### src/rtl/timing_sequencer.sv
// Major-cycle timing sequencer for the PDP-8/I core.
// Steps TS1..TS4 with a down-counter, emits one TPn pulse at the tail of each
// time state, launches the memory delay line at the head of TS1, and handles
// run/stop/single-step plus data-break grants at cycle boundaries.
// Every output is a flop fed from the next-state logic, so outputs change on
// the same clock edge as the state register.
module timing_sequencer #(
    parameter int TS1_LEN = 40,
    parameter int TS2_LEN = 35,
    parameter int TS3_LEN = 40,
    parameter int TS4_LEN = 35,
    parameter int PULSE_W = 10
) (
    input  logic       clk,
    input  logic       rst,
    input  logic       run_req,
    input  logic       stop_req,
    input  logic       single_step,
    input  logic       break_req,
    output logic [3:0] ts,
    output logic [3:0] tp,
    output logic       dl_launch_n,
    output logic       run,
    output logic       break_grant
);

    typedef enum logic [2:0] {
        S_IDLE,
        S_TS1,
        S_TS2,
        S_TS3,
        S_TS4
    } state_t;

    localparam logic [7:0] TS1_LAST = 8'(TS1_LEN - 1);
    localparam logic [7:0] TS2_LAST = 8'(TS2_LEN - 1);
    localparam logic [7:0] TS3_LAST = 8'(TS3_LEN - 1);
    localparam logic [7:0] TS4_LAST = 8'(TS4_LEN - 1);
    localparam logic [7:0] PW       = 8'(PULSE_W);
    // Counter values above this threshold are the first PULSE_W clocks of TS1.
    localparam logic [7:0] DL_TH    = 8'(TS1_LEN - 1 - PULSE_W);

    state_t     state, state_n;
    logic [7:0] cnt, cnt_n;
    logic       stop_pend, stop_pend_n;
    logic       run_n, break_grant_n;
    logic [3:0] ts_n, tp_n;
    logic       dl_launch_n_n;

    // Next-state, counter and next-output logic for the time-state sequencer.
    always_comb begin
        // NOTE: every signal gets a default first so no path leaves it unassigned
        // (which would infer a latch).
        state_n       = state;
        cnt_n         = cnt;
        run_n         = run;
        break_grant_n = break_grant;
        stop_pend_n   = stop_pend;
        ts_n          = 4'b0000;
        tp_n          = 4'b0000;
        dl_launch_n_n = 1'b1;

        // A stop request while running is remembered until the cycle ends.
        if (run && stop_req) begin
            stop_pend_n = 1'b1;
        end

        case (state)
            S_IDLE: begin
                if (run_req) begin
                    state_n       = S_TS1;
                    cnt_n         = TS1_LAST;
                    run_n         = 1'b1;
                    break_grant_n = break_req;
                    stop_pend_n   = stop_req;
                end
            end
            S_TS1: begin
                if (cnt == 8'd0) begin
                    state_n = S_TS2;
                    cnt_n   = TS2_LAST;
                end else begin
                    cnt_n = cnt - 8'd1;
                end
            end
            S_TS2: begin
                if (cnt == 8'd0) begin
                    state_n = S_TS3;
                    cnt_n   = TS3_LAST;
                end else begin
                    cnt_n = cnt - 8'd1;
                end
            end
            S_TS3: begin
                if (cnt == 8'd0) begin
                    state_n = S_TS4;
                    cnt_n   = TS4_LAST;
                end else begin
                    cnt_n = cnt - 8'd1;
                end
            end
            S_TS4: begin
                if (cnt == 8'd0) begin
                    if (stop_pend || single_step) begin
                        state_n       = S_IDLE;
                        cnt_n         = 8'd0;
                        run_n         = 1'b0;
                        stop_pend_n   = 1'b0;
                        break_grant_n = 1'b0;
                    end else begin
                        // Straight into the next cycle, no idle gap.
                        state_n       = S_TS1;
                        cnt_n         = TS1_LAST;
                        break_grant_n = break_req;
                    end
                end else begin
                    cnt_n = cnt - 8'd1;
                end
            end
            default: begin
                state_n = S_IDLE;
                cnt_n   = 8'd0;
            end
        endcase

        // Outputs are decoded from the next state so they land in flops.
        case (state_n)
            S_TS1:   ts_n = 4'b0001;
            S_TS2:   ts_n = 4'b0010;
            S_TS3:   ts_n = 4'b0100;
            S_TS4:   ts_n = 4'b1000;
            default: ts_n = 4'b0000;
        endcase

        if (cnt_n < PW) begin
            tp_n = ts_n;
        end

        if ((state_n == S_TS1) && (cnt_n > DL_TH)) begin
            dl_launch_n_n = 1'b0;
        end
    end

    // State, counter and registered outputs; synchronous reset wins over all.
    always_ff @(posedge clk) begin
        // NOTE: sequential state uses non-blocking assignments so every flop
        // samples the pre-edge values regardless of statement order.
        if (rst) begin
            state       <= S_IDLE;
            cnt         <= 8'd0;
            stop_pend   <= 1'b0;
            run         <= 1'b0;
            break_grant <= 1'b0;
            ts          <= 4'b0000;
            tp          <= 4'b0000;
            dl_launch_n <= 1'b1;
        end else begin
            state       <= state_n;
            cnt         <= cnt_n;
            stop_pend   <= stop_pend_n;
            run         <= run_n;
            break_grant <= break_grant_n;
            ts          <= ts_n;
            tp          <= tp_n;
            dl_launch_n <= dl_launch_n_n;
        end
    end

endmodule

### config.mk
export PLATFORM = asap7
export DESIGN_NAME = timing_sequencer
export DESIGN_NICKNAME = d
export VERILOG_FILES = /design/src/rtl/timing_sequencer.sv
export SDC_FILE = /design/constraint.sdc
export NUM_CORES = 1
export LEC_CHECK = 0
export BUFFER_PORTS_ARGS = -buffer_cell BUFx2_ASAP7_75t_R
export CORE_MARGIN = 1
export CORE_UTILIZATION = 60
export CORNER = BC
export CTS_CLUSTER_DIAMETER = 50
export DETAILED_ROUTE_END_ITERATION = 10
export GPL_TIMING_DRIVEN = 0
export PLACE_DENSITY = 0.82
export SYNTH_ARGS = -nofsm -noshare
export SYNTH_HDL_FRONTEND = slang
export SYNTH_SLANG_ARGS = --single-unit
### constraint.sdc
# times in ps, capacitances in fF
create_clock -name clk -period 400 [get_ports clk]
set_clock_uncertainty 15 [all_clocks]
set_input_delay 0 -clock clk [delete_from_list [all_inputs] [get_ports clk]]
set_output_delay 0 -clock clk [all_outputs]
set_load 0.5 [all_outputs]
==> results of run 1 <==
-- cell type report --
class | count | area (sq um)
multi-input cells | 85 | 9.19
fillers | 145 | 6.18
repair buffers | 34 | 2.48
clock buffers | 3 | 0.219
clock inverters | 1 | 0.0729
flip-flops and latches | 22 | 6.42
plain buffers | 5 | 0.525
well taps | 38 | 1.11
inverters | 22 | 0.962
-- stage by stage --
stage                     worst slack [ps]  power [mW]  hold WS, ps  instance area, sq um  util [%]
after floorplan                        171       0.410        -12.4                  17.1         -
after global placement                 161       0.440       -0.401                  19.4      71.3
after detailed placement               160       0.444       -0.272                  19.4      71.3
after CTS                              159       0.490         1.25                  21.0      77.2
after global routing                   153       0.506         2.25                  21.0      77.2
final                                  157       0.491         1.48                  21.0      77.2
-- power by group through the flow --
stage	Combinational (mW)	Sequential, mW	Clock [mW]
after global placement	0.287	0.153	0
after detailed placement	0.290	0.154	0
after floorplan	0.259	0.151	0
after global routing	0.312	0.152	0.0409
final	0.302	0.151	0.0385
after CTS	0.300	0.150	0.0391
-- cells in the final DEF (no fill, tap or decap) --
master and n:
BUFx2 39, INVx1 22, DFFHQNx1 22, NOR2x1 10, AO21x1 7, OA21x2 7, NAND2x1 6, AND3x1 6
AND2x2 6, OR2x2 5, OR4x1 4, OA211x2 4, AND5x1 3, BUFx6f 2, AND4x2 2, OAI21x1 2
AOI21x1 2, AO32x1 2, AO221x1 2, XNOR2x2 2, XOR2x2 2, OA22x2 2, AND3x2 2, AND4x1 1
NAND3x2 1, BUFx3 1, AND2x4 1, OR3x1 1, OA33x2 1, XNOR2x1 1, NAND3x1 1, AO21x2 1
AOI211x1 1, INVx3 1
-- cells in the mapped netlist, drive strengths merged --
library cell and instances:
NOR2 10, OA21 7, XNOR2 3, INV 22, OAI21 2, XOR2 2, AOI211 1, AO21 8
AO221 2, AND2 7, OR4 4, AND3 8, OR2 5, OA22 2, DFFHQN 22, OA211 4
OR3 1, NAND3 2, AND5 3, AND4 3, OA33 1, AO32 2, NAND2 6, AOI21 2
BUF 5
-- routing by layer --
metal	vias to the layer above	routed length (um)	track usage, %
M1	530	-	-
M2	657	115	16.1
M3	60	153	16.2
M4	11	20	1.77
M5	0	8	2.39
M6	0	0	0
M7	-	0	0
-- kinds of logic (layout without fill, tap and decap cells) --
family	Yosys count	count (layout)
compound gates	31	31
xor+xnor	5	5
buf+inv	27	65
flops	22	22
simple gates	49	49
-- registers in the layout (all words and copies together), names as in the netlist --
register,flops
stop_pend,1
break_grant,1
run,1
dl_launch_n,1
ts,4
cnt,8
state,2
tp,4
-- timing repair --
item / CTS / global route
resized for setup: 0 / 0
hold buffers: 18 / 0
hold endpoints to repair: 18 / 0
setup buffers: 0 / 0
-- worst min path at each step --
| stage | cells past startpoint | slack (ps) | endpoint | from |
|---|---|---|---|---|
| after floorplan | 1 | -12 | stop_pend$_SDFF_PP0_ | stop_req |
| after global placement | 2 | -0.4 | stop_pend$_SDFF_PP0_ | stop_req |
| after detailed placement | 2 | -0.3 | stop_pend$_SDFF_PP0_ | stop_req |
| after CTS | 5 | 1 | tp[0]$_SDFF_PP0_ | rst |
| after global routing | 5 | 2 | tp[0]$_SDFF_PP0_ | rst |
| final | 5 | 1 | tp[0]$_SDFF_PP0_ | rst |
-- worst max-delay path: stages, from the launching register on --
cell and delay, ps:
DFFHQNx1 60, NAND3x2 30, OR2x2 19, BUFx3 17, OA21x2 18, OA211x2 24, AO21x1 21, AND5x1 30
==> flow_summary.json, run 1 <==
{
  "slew-limit-headroom_pct": 83.5,
  "critPathCaptureType": "flip-flop",
  "post-route-drc-count": 0,
  "drt_iter0_drc": 17,
  "comb_power_share_pct": 61.5,
  "power.switching_uw": 192,
  "die-area_sq_um": 53.8,
  "dp_hpwl_um": 218,
  "synth_comb_area_leader": "simple AND/OR/NAND/NOR gates",
  "drv_cap": 0,
  "grt_pass1_wl_um": 517,
  "worstReg2RegEnd": "tp[0]$_SDFF_PP0_",
  "pwr_density_cell_mw_per_mm2": 23400,
  "synth_area_per_cell_sq_um": 0.128,
  "via_count": 1258,
  "rsz0062_at_grt": "no",
  "ios": 17,
  "cts_buffer_depth": 2,
  "crit_required_ps": 414,
  "wl_per_cell_um": 1.42,
  "fin_crit_ps": 243,
  "p_leak_nw": 13.1,
  "clk_latency_ps": 36,
  "wirelength_um": 298,
  "drive_gt1_share_pct": 45.9,
  "r2r_slack_ps": 157,
  "portBuffers": 16,
  "cts_made_buffers": 3,
  "cts_tree": "done",
  "p_int_uw": 298,
  "fin_nets": 179,
  "area.growth.synth_to_final_pct": 22.7,
  "die_h_um": 7.34,
  "worstReg2RegStart": "state[1]$_SDFF_PP0_",
  "fin_cells": 210,
  "detail_route.first_pass.iterations": 3,
  "vdd_ir_drop_max_uv": 11500,
  "htreeDepth": 1,
  "syn_area_sq_um": 17.1,
  "synth_nets": 140,
  "hold_viol": 0,
  "status": "finished clean",
  "rows": 19,
  "finalSetupTns_ps": 0,
  "overflow": 0,
  "worstSetupPathType": "reg -> reg",
  "design.core.area_sq_um": 27.1,
  "antenna_cells": 0,
  "first_global_vias": 1253,
  "gp_congestion": 0.495,
  "drt.antenna.violating_nets": 0,
  "hp-class": "in -> reg",
  "swShare_pct": 39.2,
  "synth_top_area_share_pct": 37.5,
  "die_x_um": 7.34,
  "endpoint": "tp[0]$_SDFF_PP0_",
  "worstPathMaxFanout": 7,
  "fin_crit_sh_pct": 60.7,
  "synth_area_leader_cell": "DFFHQNx1",
  "synthXorXnorAreaFrac_pct": 4.78,
  "ys_seq_elements": 22,
  "synth-seq-area-share_pct": 37.5,
  "start_util_pct": 62.9,
  "crit_arrival_ps": 257,
  "synth-simple-area-share_pct": 28.5,
  "viasPerCell": 5.99,
  "synth_compound_area_share_pct": 20.5,
  "root_buffer": "BUFx2",
  "clock.fmax_mhz": 4120,
  "dp.cells": 188,
  "synthCells": 134,
  "finalSetupViolations": 0,
  "clock_sinks": 22,
  "ff2ff_path_depth": 7,
  "cp-start-kind": "flip-flop",
  "critPathLaunch": "state[1]$_SDFF_PP0_",
  "synth_area_leaders": "DFFHQNx1 38%, INVx1 5.6%, NOR2x1 5.1%, OA21x2 4.2%, AO21x1 3.6%",
  "synth_warnings": 1,
  "grt_max_degree": 14,
  "slew_violations": 0,
  "seqPwrFrac_pct": 30.7,
  "p_clk_share_pct": 7.8,
  "worstMarginPinSlew_ps": 52.9,
  "synthAdderAreaFrac_pct": 0,
  "clk_pin_slew_ps": 29,
  "ys_types": 33,
  "track_usage_pct": 7.53
}
Note: power is estimated with default switching activity, not from simulation.
==> run 2: changes to the inputs <==
CORE_UTILIZATION = 57   (was 60)
PLACE_DENSITY = 0.78   (was 0.82)
clock period = 240 ps   (was 400 ps; I/O delays follow)
==> run 2 against run 1 <==
Effect of this change: setup slack worse by 150 ps; combinational power is 67% higher; via count is 0.24% higher; clock power is 70% higher; sequential power is 68% higher; power is 68% higher; hold slack better by 6.3 ps.
==> flow_summary.json, run 2 (synthesis results as in run 1) <==
{
  "die_x_um": 7.48,
  "slew-limit-headroom_pct": 85.4,
  "hp-class": "in -> reg",
  "cts_made_buffers": 3,
  "crit_required_ps": 252,
  "stdcell_area_sq_um": 21.2,
  "status": "finished clean",
  "max_flop_register": "cnt",
  "htreeDepth": 1,
  "design.core.area_sq_um": 27.7,
  "worstMarginPinSlew_ps": 46.8,
  "viasPerCell": 5.95,
  "die_h_um": 7.48,
  "clk_pin_slew_ps": 30,
  "crit_family": "simple AND/OR/NAND/NOR gates",
  "track_usage_pct": 6.91,
  "dp.cells": 188,
  "dp_hpwl_um": 215,
  "fin_crit_ps": 235,
  "worstReg2RegStart": "cnt[1]$_SDFF_PP0_",
  "clk_latency_ps": 36,
  "fin_crit_sh_pct": 98.0,
  "die-area_sq_um": 55.9,
  "rsz0062_at_grt": "no",
  "area.growth.synth_to_final_pct": 23.9,
  "drt.antenna.violating_nets": 0,
  "drt-m2-wl_um": 115,
  "fin_nets": 181,
  "path_cells": "AND4x2 > AND2x4 > AO221x1 > AND3x1 > AO21x1 > AND5x1",
  "post-route-drc-count": 0,
  "ios": 17,
  "drive_gt1_share_pct": 48.3,
  "critPathCaptureType": "flip-flop",
  "cts_tree": "done",
  "final_common_cell": "BUFx2",
  "clock.fmax_mhz": 4250,
  "cts_buffer_depth": 2,
  "grt_pass1_wl_um": 516,
  "gp_congestion": 0.482,
  "crit_arrival_ps": 247,
  "path_buf_inv": 0,
  "worst_path_max_delay_cell": "DFFHQNx1",
  "drv_cap": 0,
  "detail_route.first_pass.iterations": 4,
  "hold_viol": 0,
  "place_area_sq_um": 19.4,
  "slew_violations": 0,
  "grt_max_degree": 14,
  "pre_cts_ws_ps": -1.85,
  "m4_length_um": 19,
  "via_count": 1261,
  "vdd_ir_drop_max_uv": 16100,
  "wl_per_cell_um": 1.41,
  "reg_top3": "cnt: 8 flops, tp: 4 flops, ts: 4 flops",
  "clock_sinks": 22,
  "hold_path.startpoint": "stop_req",
  "final_cell_mix": "40 x BUFx2, 22 x INVx1, 19 x DFFHQNx1",
  "fin_cells": 212,
  "drt_iter0_drc": 40,
  "largest_reg_flops": 8,
  "rows": 19,
  "fin_ws_ps": 4.82,
  "cp-start-kind": "flip-flop",
  "critPathLaunch": "cnt[1]$_SDFF_PP0_",
  "finalSetupViolations": 0,
  "worstSetupPathType": "reg -> reg",
  "finalSetupTns_ps": 0,
  "portBuffers": 16,
  "antenna_cells": 0,
  "dr_wl_m3_um": 153,
  "start_util_pct": 61.7,
  "p_leak_nw": 13.4,
  "holdWs_ps": 7.83,
  "root_buffer": "BUFx2",
  "worstPathMaxFanout": 7,
  "overflow": 0,
  "wirelength_um": 298,
  "pwr_density_cell_mw_per_mm2": 38900,
  "first_global_vias": 1230,
  "cp_slowest_stage_delay_ps": 53
}
## run 2: worst min-delay path: cells and delay by family
| family | cells | cell delay [ps] |
|---|---|---|
| AOI/OAI and AO/OA | 1 | 13 |
| buffers and inverters | 5 | 60 |
## run 2: cell type report
cell class	instances	area, sq um
well taps	38	1.11
plain buffers	5	0.525
inverters	22	0.962
flip-flops and latches	22	6.46
fillers	151	6.53
clock buffers	3	0.219
clock inverters	1	0.0729
repair buffers	36	2.64
multi-input cells	85	9.19
## run 2: stage by stage
stage                     total power [mW]  utilization (%)
after floorplan                      0.684                -
after global placement               0.734             69.9
after detailed placement             0.738             69.9
after CTS                            0.816             76.0
after global routing                 0.852             76.4
final                                0.823             76.4
## run 2: final timing paths
path	end	slack, ps	cells past startpoint
worst max-delay path	tp[0]$_SDFF_PP0_	5	6
worst min-delay path	stop_pend$_SDFF_PP0_	8	6
worst max register to register	tp[0]$_SDFF_PP0_	5	6
worst min register to register	cnt[7]$_SDFF_PP0_	32	1
## run 2: what timing repair did
action / CTS / global route
pin swaps: 0 / 0
setup buffers: 0 / 1
setup endpoints to repair: 2 / 3
hold endpoints to repair: 20 / 0
hold buffers: 19 / 0
gates resized for setup: 1 / 2
## run 2: metal layers
layer / GRT usage, % / up-vias / share of wire, %
M7: 0 / - / 0
M6: 0 / 0 / 0
M4: 1.38 / 11 / 6.4
M3: 14.7 / 58 / 51
M5: 2.44 / 0 / 3.0
M1: - / 535 / -
M2: 14.8 / 657 / 39
## run 2: where the power goes
group	internal [mW]	switching (mW)
clock network	0.0196	0.0460
registers	0.212	0.0406
logic	0.271	0.234
